--- config.mk ---
export PLATFORM = asap7
export DESIGN_NAME = mul_arbiter
export DESIGN_NICKNAME = d
export VERILOG_FILES = /design/src/rtl/mul_arbiter.sv
export SDC_FILE = /design/constraint.sdc
export NUM_CORES = 1
export LEC_CHECK = 0
export BUFFER_PORTS_ARGS = -buffer_cell BUFx2_ASAP7_75t_R
export CAP_MARGIN = 10
export CORE_MARGIN = 1
export CORE_UTILIZATION = 51
export CORNER = TC
export DETAILED_ROUTE_END_ITERATION = 8
export PLACE_DENSITY = 0.85
export SLEW_MARGIN = 20
export SYNTH_ARGS = -nofsm -noshare
export SYNTH_HDL_FRONTEND = slang
export SYNTH_SLANG_ARGS = --single-unit
--- constraint.sdc ---
# times in ps, capacitances in fF
create_clock -name clk -period 1076 [get_ports clk]
set_input_delay 53.8 -clock clk [delete_from_list [all_inputs] [get_ports clk]]
set_output_delay 53.8 -clock clk [all_outputs]
set_load 10 [all_outputs]
--- src/rtl/mul_arbiter.sv ---
// mul_arbiter: four requesters share one 16-bit sign-magnitude multiplier.
// A round-robin arbiter picks at most one requester per cycle whenever the
// single-entry result register can take a new result (empty, or being drained
// in the same cycle). Operands are captured at the grant, so requesters may
// drop them right after their handshake. The result appears one cycle after
// the grant and stays stable until the consumer accepts it.

module mul_arbiter #(
  parameter int N    = 32,  // operand/result width; only 32 is supported
  parameter int NREQ = 4    // number of requesters; fixed at 4
) (
  input  logic                clk,
  input  logic                rst,
  input  logic [NREQ-1:0]     req_valid,
  input  logic [NREQ*N-1:0]   req_a,
  input  logic [NREQ*N-1:0]   req_b,
  output logic [NREQ-1:0]     req_ready,
  output logic                rsp_valid,
  input  logic                rsp_ready,
  output logic [1:0]          rsp_id,
  output logic [N-1:0]        rsp_c,
  output logic [3:0]          rsp_flags,
  output logic [15:0]         op_count
);

  // Result of the shared datapath: product word plus {cout, zero, overflow, neg}.
  typedef struct packed {
    logic [N-1:0] c;
    logic [3:0]   flags;
  } mul_res_t;

  // Sign-magnitude multiply on the low half-word of each operand. Bit 15 is
  // the sign, bits 14:0 the magnitude, upper half-word ignored. The zero flag
  // deliberately reflects the operand-A magnitude, not the product.
  function automatic mul_res_t mul_sm(input logic [N-1:0] a, input logic [N-1:0] b);
    mul_res_t   res;
    logic [15:0] p16;
    logic        sign;
    p16       = {1'b0, a[14:0]} * {1'b0, b[14:0]};
    sign      = a[15] ^ b[15];
    res.c     = '0;
    res.c[15] = sign;
    res.c[14:0] = p16[14:0];
    res.flags = {p16[15], (a[14:0] == 15'd0), 1'b0, sign};
    return res;
  endfunction

  // State
  logic [1:0]   ptr_q, ptr_d;
  logic         rsp_valid_q, rsp_valid_d;
  logic [1:0]   rsp_id_q, rsp_id_d;
  logic [N-1:0] rsp_c_q, rsp_c_d;
  logic [3:0]   rsp_flags_q, rsp_flags_d;
  logic [15:0]  op_count_q, op_count_d;

  // Arbitration / datapath signals
  logic         can_accept_s;
  logic         grant_vld_s;
  logic [1:0]   win_id_s;
  logic [1:0]   scan_idx_s;
  logic [NREQ-1:0] grant_s;
  logic [N-1:0] sel_a_s;
  logic [N-1:0] sel_b_s;
  mul_res_t     mul_res_s;

  // The result register can take a new result if empty or drained this cycle.
  assign can_accept_s = !rsp_valid_q || rsp_ready;

  // Round-robin scan starting at ptr; first asserted request wins. No grant in reset.
  always_comb begin
    grant_vld_s = 1'b0;
    win_id_s    = 2'd0;
    scan_idx_s  = 2'd0;
    if (can_accept_s && !rst) begin
      for (int k = 0; k < 4; k++) begin
        scan_idx_s = ptr_q + 2'(k);
        if (!grant_vld_s && req_valid[scan_idx_s]) begin
          grant_vld_s = 1'b1;
          win_id_s    = scan_idx_s;
        end else begin
          grant_vld_s = grant_vld_s;
        end
      end
    end else begin
      grant_vld_s = 1'b0;
    end
  end

  // One-hot grant toward the requesters.
  always_comb begin
    grant_s = '0;
    if (grant_vld_s) begin
      grant_s[win_id_s] = 1'b1;
    end else begin
      grant_s = '0;
    end
  end

  assign req_ready = grant_s;

  // Route the winner's operands into the shared multiplier.
  assign sel_a_s   = req_a[win_id_s*N +: N];
  assign sel_b_s   = req_b[win_id_s*N +: N];
  assign mul_res_s = mul_sm(sel_a_s, sel_b_s);

  // Next state: load on grant, drain when consumed without a new grant.
  always_comb begin
    ptr_d       = ptr_q;
    rsp_valid_d = rsp_valid_q;
    rsp_id_d    = rsp_id_q;
    rsp_c_d     = rsp_c_q;
    rsp_flags_d = rsp_flags_q;
    op_count_d  = op_count_q;
    if (grant_vld_s) begin
      ptr_d       = win_id_s + 2'd1;
      rsp_valid_d = 1'b1;
      rsp_id_d    = win_id_s;
      rsp_c_d     = mul_res_s.c;
      rsp_flags_d = mul_res_s.flags;
      op_count_d  = op_count_q + 16'd1;
    end else if (rsp_valid_q && rsp_ready) begin
      rsp_valid_d = 1'b0;
    end else begin
      rsp_valid_d = rsp_valid_q;
    end
  end

  // State registers with synchronous reset; pending results are discarded.
  always_ff @(posedge clk) begin
    if (rst) begin
      ptr_q       <= 2'd0;
      rsp_valid_q <= 1'b0;
      rsp_id_q    <= 2'd0;
      rsp_c_q     <= '0;
      rsp_flags_q <= 4'd0;
      op_count_q  <= 16'd0;
    end else begin
      ptr_q       <= ptr_d;
      rsp_valid_q <= rsp_valid_d;
      rsp_id_q    <= rsp_id_d;
      rsp_c_q     <= rsp_c_d;
      rsp_flags_q <= rsp_flags_d;
      op_count_q  <= op_count_d;
    end
  end

  assign rsp_valid = rsp_valid_q;
  assign rsp_id    = rsp_id_q;
  assign rsp_c     = rsp_c_q;
  assign rsp_flags = rsp_flags_q;
  assign op_count  = op_count_q;

endmodule

Yosys cells after proc, flatten, opt, wreduce, memory -nomap -nowiden --
Index checks and enable logic that the tools add are counted.
Cells by class: add/sub/neg operators 5, bitwise logic cells 1, reductions and logical operators 14, order comparisons 6, multipliers 1, shifts and indexed selects 2, muxes and demuxes 26
Operators by type and width (number):
- variable part select 128 x 8 -> 16 bit | 2
- adder 16 x 1 -> 16 bit (second input constant) | 1
- multiplier 15 x 15 -> 16 bit | 1
- logical NOT 15 bit | 1
- less-than comparator 2 x 3 -> 1 bit (second input constant) | 5
- 2-to-1 mux 1 bit | 15
- 2-to-1 mux 2 bit | 5
- binary-select mux 1 bit (select 2 bit) | 4
- logical AND 1 bit | 6
- logical NOT 1 bit | 5
- adder 2 x 1 -> 2 bit (second input constant) | 2
- adder 2 bit (second input constant) | 2
- 2-to-1 mux 4 bit | 1
- demux 1 bit (select 2 bit) | 1
- greater-or-equal comparator 2 x 1 -> 1 bit (second input constant) | 1
- nonzero test 2 bit | 1
- logical OR 1 bit | 1
- bitwise XOR 1 bit | 1
Storage, ports and cells: bits in registers 40, output and inout port bits 59, bits of input ports 263, word-level logic and storage cells 61

Depth between registers and ports, before layout --
Gate-level depths: netlist (run 1).
depth in word-level cells 21, gate-level depth with buffers 32, depth with buffers taken out 28

Worst setup path after synthesis (run 1) --
No wires, ideal clock.
path type in2reg, start point input req_valid[3], end point register rsp_flags_q[3] (netlist: rsp_flags[3]), cell stages on the path 29, required time 1054.7 ps, setup slack 34.8 ps, arrival 1019.9 ps, setup time 21.3 ps, buffers on the path 3, cell sequence OR4x1 OA211x2 OA211x2 BUFx6f AND2x4 BUFx3 AO32x1 AO221x1 BUFx2 NAND2x1 FAx1 FAx1 INVx1 FAx1 FAx1 INVx1 FAx1 INVx1 FAx1 XNOR2x2 XNOR2x2 XNOR2x2 XNOR2x2 XNOR2x2 XNOR2x2 XNOR2x2 XNOR2x1 XNOR2x1 OAI21x1
Between the ends: word-level cells in the longest chain between the ends 18, elaborated cells between the ends (all ways) 30, those cells by class mul (1); shift (2); mux (21); reduce/logical (6)
RTL lines:
- from (decl) | RTL line 14 | input logic [NREQ-1:0] req_valid,
- binary-select mux 1 bit (select 2 bit) | RTL line 77 | if (!grant_vld_s && req_valid[scan_idx_s]) begin
- 2-to-1 mux 1 bit (not written as such) | RTL line 77
- 2-to-1 mux 1 bit | RTL line 77
- 2-to-1 mux 1 bit | RTL line 74 | if (can_accept_s && !rst) begin
- logical NOT 1 bit | RTL line 77
- logical AND 1 bit | RTL line 77
- 2-to-1 mux 1 bit | RTL line 77
- 2-to-1 mux 1 bit | RTL line 74
- [... 2 more ...]
- 2-to-1 mux 1 bit | RTL line 77
- 2-to-1 mux 1 bit | RTL line 74
- logical NOT 1 bit | RTL line 77
- logical AND 1 bit | RTL line 77
- 2-to-1 mux 2 bit | RTL line 77
- 2-to-1 mux 2 bit | RTL line 74
- variable part select 128 x 8 -> 16 bit (on tied branches) | RTL line 102, 103
- multiplier 15 x 15 -> 16 bit | RTL line 39 | p16 = {1'b0, a[14:0]} * {1'b0, b[14:0]};
- to (signal assigned) | RTL line 142 | rsp_flags_q <= rsp_flags_d;
- to (decl) | RTL line 53 | logic [3:0] rsp_flags_q, rsp_flags_d;
Several ways; a longest one is shown, not always the timed one. The select of a mux whose other input is x is not followed. A chain may end at the register's enable or synchronous reset.

Worst setup path in the final report (run 1) --
start point register ptr_q[1], end point register rsp_flags_q[3] (netlist: rsp_flags[3])
Between the ends: word-level cells in the longest chain between the ends 18, elaborated cells between the ends (all ways) 33, those cells by class add/sub (3); mul (1); shift (2); mux (21); reduce/logical (6)
RTL lines:
- from (decl) | RTL line 49 | logic [1:0] ptr_q, ptr_d;
- from (signal assigned) | RTL line 138 | ptr_q <= ptr_d;
- binary-select mux 1 bit (select 2 bit) | RTL line 77
- 2-to-1 mux 1 bit (not written as such) | RTL line 77
- 2-to-1 mux 1 bit | RTL line 77
- 2-to-1 mux 1 bit | RTL line 74
- logical NOT 1 bit | RTL line 77
- logical AND 1 bit | RTL line 77
- 2-to-1 mux 1 bit | RTL line 77
- 2-to-1 mux 1 bit | RTL line 74
- [... 2 more ...]
- 2-to-1 mux 1 bit | RTL line 77
- 2-to-1 mux 1 bit | RTL line 74
- logical NOT 1 bit | RTL line 77
- logical AND 1 bit | RTL line 77
- 2-to-1 mux 2 bit | RTL line 77
- 2-to-1 mux 2 bit | RTL line 74
- variable part select 128 x 8 -> 16 bit (on tied branches) | RTL line 102, 103
- multiplier 15 x 15 -> 16 bit | RTL line 39
Several ways; a longest one is shown, not always the timed one. The select of a mux whose other input is x is not followed.

==> impl_metrics.toml, run 1 <==
[timing]
timing.fmax_mhz = 968
fin_ws_ps = 43.2
period_share_pct = 96.0
period_needed_ps = 1033
tightest_slew_ps = 148
tns_ps = 0
rsz0062_at_grt = "no"
fin_skew_ps = 3.78
drv_slew = 0
relSlewSlack_pct = 53.8
setup_viol = 0
whs_ps = 29.5
hold_viol = 0

[synthesis]
synth_cells = 806
yosys.area.top_type_share_pct = 17.2
synth_area_um2 = 93.6
ys_seq_area_share_pct = 12.2
synthArstFlopShare_pct = 0
synth_seq_cells = 39
avgSynthCellArea_um2 = 0.116
synth_top_area_cell = "FAx1"
ys_warn_count = 1
ys_top_cells_by_count = "INVx1, AND2x2, FAx1"
synthTopCellsByArea = "FAx1, DFFHQNx1, AND2x2"
synth_cell_types = 39
yosysMostFrequentCell = "INVx1"
ys.flop_type = "DFFHQNx1"

[detailed_routing]
via_count = 7579
drt_iter0_drc = 281
routedWlPerCell_um = 2.14
drcViolationCount = 0
viasPerCell = 7.13
routed_wirelength_mm = 2.27
ant_nets = 0
drt_first_pass_iters = 4

[place]
dpl.hpwl_mm = 1.88
dp.cells = 1055
gp_congestion = 0.638
place_ws_ps = -26.4
port_buffers = 176

[worst_setup_path]
crit_path_start_kind = "register"
reg2regPathDepth = 27
cp-endpoint = "rsp_flags[3]"
arrival_ps = 1076
crit_start = "ptr_q[1]"
reg2reg_to = "rsp_flags[3]"
crit_fanout = 28
cpMostUsedCell = "XNOR2x2"
r2r-start = "ptr_q[1]"
end_kind = "register"
path_class = "register to register"
cp_slowest_cell = "FAx1"
r2r_setup_slack_ps = 43
crit_required_ps = 1119
slowest_delay_ps = 71

[clock_network]
cts_tree = "done"
clk_path_buf_depth = 2
insertion_delay_ps = 58
holdBufCountCts = 0
cts_inserted_buffers = 5
cts_root_buf = "BUFx4"
h-tree-depth = 2
clkTransAtPathRegs_ps = 25
cts_sinks = 39
cts_resized = 0
cts_setup_buffers = 0

[floorplan]
core_area_um2 = 179
rows = 49
die_x_um = 15.5
start_util_pct = 52.4
num_io_pins = 322
die_h_um = 15.5
die-area_um2 = 242

[flow_run]
maxCapViolations = 0

[power_and_ir_drop]
max-vdd-ir-drop_mv = 4.15
clkPwrFrac_pct = 3.1
p_sw_share_pct = 44.9
leakage_nw = 85.7
p_per_area_mw_per_mm2 = 10200
pwr-share-seq_pct = 6.1
internal_power_mw = 0.607
comb_power_share_pct = 90.8
p_switching_mw = 0.494

[final_layout]
drive_above_1_share_pct = 51.0
post-route-util_pct = 60.6
final_cells = 1063
syn2layout_area_growth_pct = 15.7
final_net_count = 1306
diodes = 0

[global_routing]
overflow = 0
grt_max_degree = 36
grt_pass1_wl_mm = 3.54
track_usage_pct = 11.2
grt_pass1_vias = 7149

[hold_path]
hold_class = "input port to register"

[run_status]
outcome = "complete, no violations"
registers in the layout, indices dropped and copies added (netlist names):
register	cells
op_count	16
rsp_flags	3
rsp_id	2
rsp_c	15
ptr_q	2
rsp_valid	1
power groups by stage:
| stage | clock [mW] | combinational (mW) | sequential, mW |
|---|---|---|---|
| 3_3_place_gp | 0 | 0.995 | 0.0685 |
| 3_5_place_dp | 0 | 1.01 | 0.0686 |
| 4_1_cts | 0.0341 | 1.01 | 0.0667 |
| 6_report | 0.0341 | 1.00 | 0.0667 |
| 2_1_floorplan | 0 | 0.922 | 0.0681 |
| 5_1_grt | 0.0356 | 1.04 | 0.0672 |
stage by stage:
stage	instance area [um^2]	power [mW]
2_1_floorplan	94.3	0.990
3_3_place_gp	107	1.06
3_5_place_dp	107	1.08
4_1_cts	108	1.11
5_1_grt	108	1.15
6_report	108	1.10
layer usage:
layer | global-route usage, % | wire, um | share of wire, % | up-vias
M1 | - | - | - | 2728
M2 | 23.8 | 675 | 30 | 4007
M3 | 22.2 | 1060 | 47 | 740
M4 | 6.42 | 442 | 19 | 94
M5 | 2.45 | 90 | 4.0 | 6
M6 | 0 | 0 | 0 | 4
M7 | 0 | 4 | 0.18 | -
worst min path at each step:
stage / startpoint / endpoint / slack (ps) / cells after the start
after floorplan: rsp_c[10] / rsp_c[10] / 61 / 2
after global placement: rsp_flags[3] / rsp_flags[3] / 63 / 2
after detailed placement: rsp_c[10] / rsp_c[10] / 63 / 2
after CTS: rst / rsp_flags[2] / 29 / 2
after global routing: rst / rsp_flags[2] / 29 / 2
final: rst / rsp_flags[2] / 30 / 2
worst max-delay path: cells and delay by family, from the launching register on:
kind	cells	cell delay (ps)
and+or+nand+nor	1	21
buffers and inverters	5	112
DFF	1	66
xor gates and xnor gates	9	288
AOI/OAI and AO/OA	6	201
adders and majority gates	6	320
cell type report:
class,instances,area (um^2)
multi-input cells,563,71.1
fillers,905,70.4
repair buffers,201,15.1
flip-flops and latches,39,11.4
inverters,137,6.01
well taps,98,2.86
clock buffers,6,0.948
tie cells,17,0.744
clock inverters,2,0.146
cell usage in the layout (no fill, tap or decap), types with 2 or more instances in the layout:
cell type and count:
BUFx2 176, INVx1 136, AND2x2 118, FAx1 79, XNOR2x2 58, NAND2x1 39
DFFHQNx1 39, AND3x1 35, AO21x1 28, OA211x2 24, BUFx3 24, XOR2x2 20
MAJx2 19, NOR2x1 18, AO222x2 18, OR3x1 18, TIELOx1 17, OAI21x1 15
AO221x1 14, XNOR2x1 9, OR4x1 8, AO33x2 8, OA21x2 6, AND4x1 6
BUFx4 5, OR2x2 4, OR5x1 4, AO32x1 2, AO221x2 2, AOI21x1 2
INVx3 2
kinds of logic after synthesis:
logic type | Yosys count | share of synthesized area, %
simple gates | 254 | 24.3
flops | 39 | 12.2
fa+ha+maj | 98 | 19.9
other cells | 1 | 0.0468
buf+inv | 203 | 11.8
compound gates | 124 | 16.7
xor+xnor | 87 | 15.1
Power figures use the tool's default switching activity.
==> inputs of run 2 (changes only) <==
--- a/config.mk
+++ b/config.mk
@@ -11,6 +11,7 @@
 export CORE_UTILIZATION = 51
 export CORNER = TC
 export DETAILED_ROUTE_END_ITERATION = 8
+export MAX_ROUTING_LAYER = M5
 export PLACE_DENSITY = 0.85
 export SLEW_MARGIN = 20
 export SYNTH_ARGS = -nofsm -noshare
==> run 2 against run 1 <==
Wire length is 0.18% lower. Die area stayed put. Non-clock buffer count unchanged. Worst setup slack gained 1.3 ps. Sequential power barely moved. Cell count stayed put. Fmax grew 0.13%. Combinational power hardly changed. Utilization stayed put. Via count down 0.78%. Flip-flop and latch count did not move. Power about the same. Critical endpoint unchanged. Largest cell class unchanged. Largest power group unchanged. Highest routed layer is now M5.
==> impl_metrics.toml, run 2 (synthesis gave the netlist of run 1 again) <==
[place]
dpl.hpwl_mm = 1.88
place_ws_ps = -26.5
port_buffers = 176
gp_congestion = 0.735

[floorplan]
die-area_um2 = 242
die_h_um = 15.5
start_util_pct = 52.4
die_x_um = 15.5
core_area_um2 = 179
rows = 49
num_io_pins = 322

[global_routing]
busiest_layer = "M2"
grt_pass1_vias = 7200
overflow = 0
grt_pass1_wl_mm = 3.51
grtUsagem4_pct = 5.45
track_usage_pct = 14.6
gr-usage-m2_pct = 24.6
grtUsagem3_pct = 22.4
grt_max_degree = 36

[final_layout]
syn2layout_area_growth_pct = 15.7
layout_commonest_cell = "BUFx2"
final_cell_mix = "BUFx2, INVx1, AND2x2"
drive_above_1_share_pct = 51.0
diodes = 0
fill_cells = 905
final_net_count = 1306
largest_register_ffs = 16

[detailed_routing]
drt_first_pass_iters = 7
via_count = 7520
routedWlPerCell_um = 2.13
drcViolationCount = 0
ant_nets = 0
viasPerCell = 7.07
drt_iter0_drc = 239
routed_wirelength_mm = 2.27

[timing]
timing.fmax_mhz = 969
period_needed_ps = 1032
hold_viol = 0
relSlewSlack_pct = 54.3
setup_viol = 0
tightest_slew_ps = 146
fin_ws_ps = 44.5
tns_ps = 0
period_share_pct = 95.9
drv_slew = 0
whs_ps = 28.8
fin_skew_ps = 3.89
rsz0062_at_grt = "no"

[clock_network]
holdBufCountCts = 0
cts_sinks = 39
clkTransAtPathRegs_ps = 25
insertion_delay_ps = 58
cts_root_buf = "BUFx4"
cts_resized = 0
cts_setup_buffers = 0
cts_tree = "done"
clk_path_buf_depth = 2
h-tree-depth = 2
cts_inserted_buffers = 5

[flow_run]
maxCapViolations = 0

[worst_setup_path]
crit_path_start_kind = "register"
arrival_ps = 1075
crit_required_ps = 1119
crit_fanout = 28
end_kind = "register"
path_class = "register to register"

[power_and_ir_drop]
p_per_area_mw_per_mm2 = 10200
max-vdd-ir-drop_mv = 4.16
power_mw = 1.10
leakage_nw = 85.7

[run_status]
outcome = "complete, no violations"

[hold_path]
hold_class = "input port to register"
run 2: cell counts in the layout (fill, tap and decap cells not counted):
Identical to the previous run, type by type.
run 2: per-layer routing:
layer	vias up	routed length [um]
M3	682	1080
M6	0	0
M4	81	401
M7	-	0
M1	2728	-
M2	4029	715
M5	0	74
run 2: critical path, stage by stage, from the launching register on:
cell and delay [ps]:
DFFHQNx1 66, INVx1 16, AO221x1 40, AO21x1 32, AO21x1 25, BUFx3 36, AO32x1 41, AO221x2 49
NAND2x1 21, FAx1 71, FAx1 57, INVx1 22, FAx1 61, FAx1 58, INVx1 20, FAx1 45
INVx1 19, FAx1 28, XNOR2x2 42, XNOR2x2 29, XNOR2x2 35, XNOR2x2 31, XNOR2x2 35, XNOR2x2 29
XNOR2x2 36, XNOR2x1 25, XNOR2x1 25, OAI21x1 13
run 2: layout make-up:
cell class                      instances  area [um^2]  share of cell area (%)
Multi-Input combinational cell        563         71.1                    65.7
Timing Repair Buffer                  201         15.1                    13.9
Sequential cell                        39         11.4                    10.5
Inverter                              137         6.01                    5.55
Tap cell                               98         2.86                    2.64
Clock buffer                            6        0.948                   0.876
Tie cell                               17        0.744                   0.687
Clock inverter                          2        0.146                   0.135
run 2: stage by stage:
stage               util, %  std cells  cell area, um^2
floorplan                 -        822             94.3
global placement       60.0       1055              107
detailed placement     60.0       1055              107
CTS                    60.6       1063              108
global route           60.6       1063              108
finish                 60.6       1063              108
run 2: final timing paths:
check,startpoint,to,slack [ps],depth (start not counted)
setup / recovery,ptr_q[1],rsp_flags[3],44,27
hold / removal,rst,rsp_flags[2],29,2
setup reg to reg,ptr_q[1],rsp_flags[3],44,27
hold reg to reg,rsp_flags[3],rsp_flags[3],63,2
run 2: power breakdown:
group / switching [mW] / leakage [nW] / total [mW] / internal, mW
Clock: 0.0157 / 1.47 / 0.0341 / 0.0184
Combinational: 0.474 / 75.5 / 0.999 / 0.525
Sequential: 0.00367 / 8.72 / 0.0667 / 0.0631
Total: 0.493 / 85.7 / 1.10 / 0.607
==> inputs of run 3 (changes only) <==
==> config.mk (replaced) <==
export PLATFORM = asap7
export DESIGN_NAME = mul_arbiter
export DESIGN_NICKNAME = d
export VERILOG_FILES = /design/src/rtl/mul_arbiter.sv
export SDC_FILE = /design/constraint.sdc
export NUM_CORES = 1
export LEC_CHECK = 0
export CAP_MARGIN = 10
export CORE_MARGIN = 1
export CORE_UTILIZATION = 65
export CORNER = TC
export DETAILED_ROUTE_END_ITERATION = 8
export DONT_BUFFER_PORTS = 1
export MAX_ROUTING_LAYER = M5
export PLACE_DENSITY = 0.84
export SLEW_MARGIN = 20
export SYNTH_ARGS = -nofsm -noshare
export SYNTH_HDL_FRONTEND = slang
export SYNTH_SLANG_ARGS = --single-unit
==> run 3 against run 2 <==
Cell count down 18%. Global-route usage up 2.7 points. Sequential power about the same. Utilization up 6.4 points. Fmax down 1.5%. Flip-flop and latch count unchanged. Final area down 12%. Critical path type unchanged. Critical endpoint unchanged. Largest power group unchanged. Highest routed layer unchanged.
==> impl_metrics.toml, run 3 (synthesis gave the netlist of run 1 again) <==
[global_routing]
grt_max_degree = 37
grt_pass1_vias = 6658
overflow = 0
grt_pass1_wl_mm = 3.31
track_usage_pct = 17.3

[detailed_routing]
drt_iter0_drc = 170
routed_wirelength_mm = 2.16
via_count = 6971
viasPerCell = 8.00
ant_nets = 0
drcViolationCount = 0
drt_first_pass_iters = 4
routedWlPerCell_um = 2.47

[timing]
fin_ws_ps = 28.5
setup_viol = 0
fin_skew_ps = 3.41
drv_slew = 0
hold_viol = 0
timing.fmax_mhz = 955
rsz0062_at_grt = "no"
period_share_pct = 97.3
tns_ps = 0
tightest_slew_ps = 190
whs_ps = 2.25
relSlewSlack_pct = 40.5
period_needed_ps = 1047

[worst_setup_path]
slowest_delay_ps = 80
cpMostUsedCell = "XNOR2x2"
crit_fanout = 21
end_kind = "register"
path_class = "register to register"
reg2reg_to = "rsp_flags[3]"
crit_path_start_kind = "register"
reg2regPathDepth = 26
r2r_setup_slack_ps = 29
crit_buf_inv = 4
r2r-start = "ptr_q[0]"
crit_required_ps = 1120
cp_slowest_cell = "FAx1"
critical-path-top-delay-family = "adder cells"
arrival_ps = 1092

[floorplan]
core_area_um2 = 142
start_util_pct = 66.0
num_io_pins = 322
die-area_um2 = 196
rows = 44
die_x_um = 14.0
die_h_um = 14.0

[clock_network]
cts_tree = "done"
cts_setup_buffers = 0
clk_path_buf_depth = 2
insertion_delay_ps = 58
cts_sinks = 39
cts_root_buf = "BUFx4"
h-tree-depth = 2
cts_inserted_buffers = 5
clkTransAtPathRegs_ps = 27

[power_and_ir_drop]
max-vdd-ir-drop_mv = 5.42
p_per_area_mw_per_mm2 = 11500
leakage_nw = 72.2
power_mw = 1.09

[final_layout]
final_cell_mix = "INVx1, AND2x2, FAx1"
drive_above_1_share_pct = 39.6
diodes = 0
final_net_count = 1124
largest_register_ffs = 16
syn2layout_area_growth_pct = 1.53
layout_commonest_cell = "INVx1"
fill_cells = 714

[place]
dpl.hpwl_mm = 1.79
place_ws_ps = 14.3
gp_congestion = 0.766
port_buffers = 0

[hold_path]
hold-path-endpoint = "rsp_c[11]"
worst_hold_path.num_cells = 2
hold_class = "input port to register"
holdCritStartpoint = "rst"

[flow_run]
maxCapViolations = 0

[run_status]
outcome = "complete, no violations"
run 3: layout make-up:
cell class	count	area [um^2]	share of cell area (%)
Clock buffer	7	1.39	1.46
Timing Repair Buffer	19	1.65	1.73
Clock inverter	1	0.117	0.123
Multi-Input combinational cell	563	71.2	74.9
Tie cell	17	0.744	0.783
Inverter	137	6.01	6.32
Tap cell	88	2.57	2.70
Sequential cell	39	11.4	12.0
run 3: worst max-delay path by stage:
stage | startpoint | end | slack, ps | cells past startpoint
floorplan | req_valid[3] | rsp_flags[3] | 35 | 29
global placement | ptr_q[1] | rsp_flags[3] | 35 | 26
detailed placement | ptr_q[1] | rsp_flags[3] | 14 | 26
CTS | ptr_q[1] | rsp_flags[3] | 11 | 26
global route | ptr_q[0] | rsp_flags[3] | 2 | 26
finish | ptr_q[0] | rsp_flags[3] | 29 | 26
run 3: timing repair:
action / CTS / global route
endpoints found under the hold margin: 1 / 0
endpoints found under the setup margin: 0 / 2
hold buffers: 1 / 0
gates resized for setup: 0 / 3
run 3: through the flow:
step | utilization (%) | cells | cell area (um^2)
final | 67.0 | 871 | 95.0
after global routing | 67.0 | 871 | 95.0
after CTS | 66.9 | 871 | 94.9
after detailed placement | 65.8 | 862 | 93.3
after global placement | 65.8 | 862 | 93.3
after floorplan | - | 822 | 94.3
run 3: layer usage:
metal,routed length [um],up-vias,global-route usage (%),part of all wire (%)
M1,-,2364,-,-
M2,671,3766,29.5,31
M3,1040,771,27.3,48
M4,386,70,5.20,18
M5,55,0,2.55,2.6
M6,0,0,-,0
M7,0,-,-,0
run 3: power breakdown:
part | internal, mW | leakage [nW] | switching, mW | total, mW
registers | 0.0630 | 8.72 | 0.00382 | 0.0669
clock network | 0.0275 | 2.18 | 0.0165 | 0.0441
logic | 0.512 | 61.3 | 0.469 | 0.981
total | 0.602 | 72.2 | 0.489 | 1.09
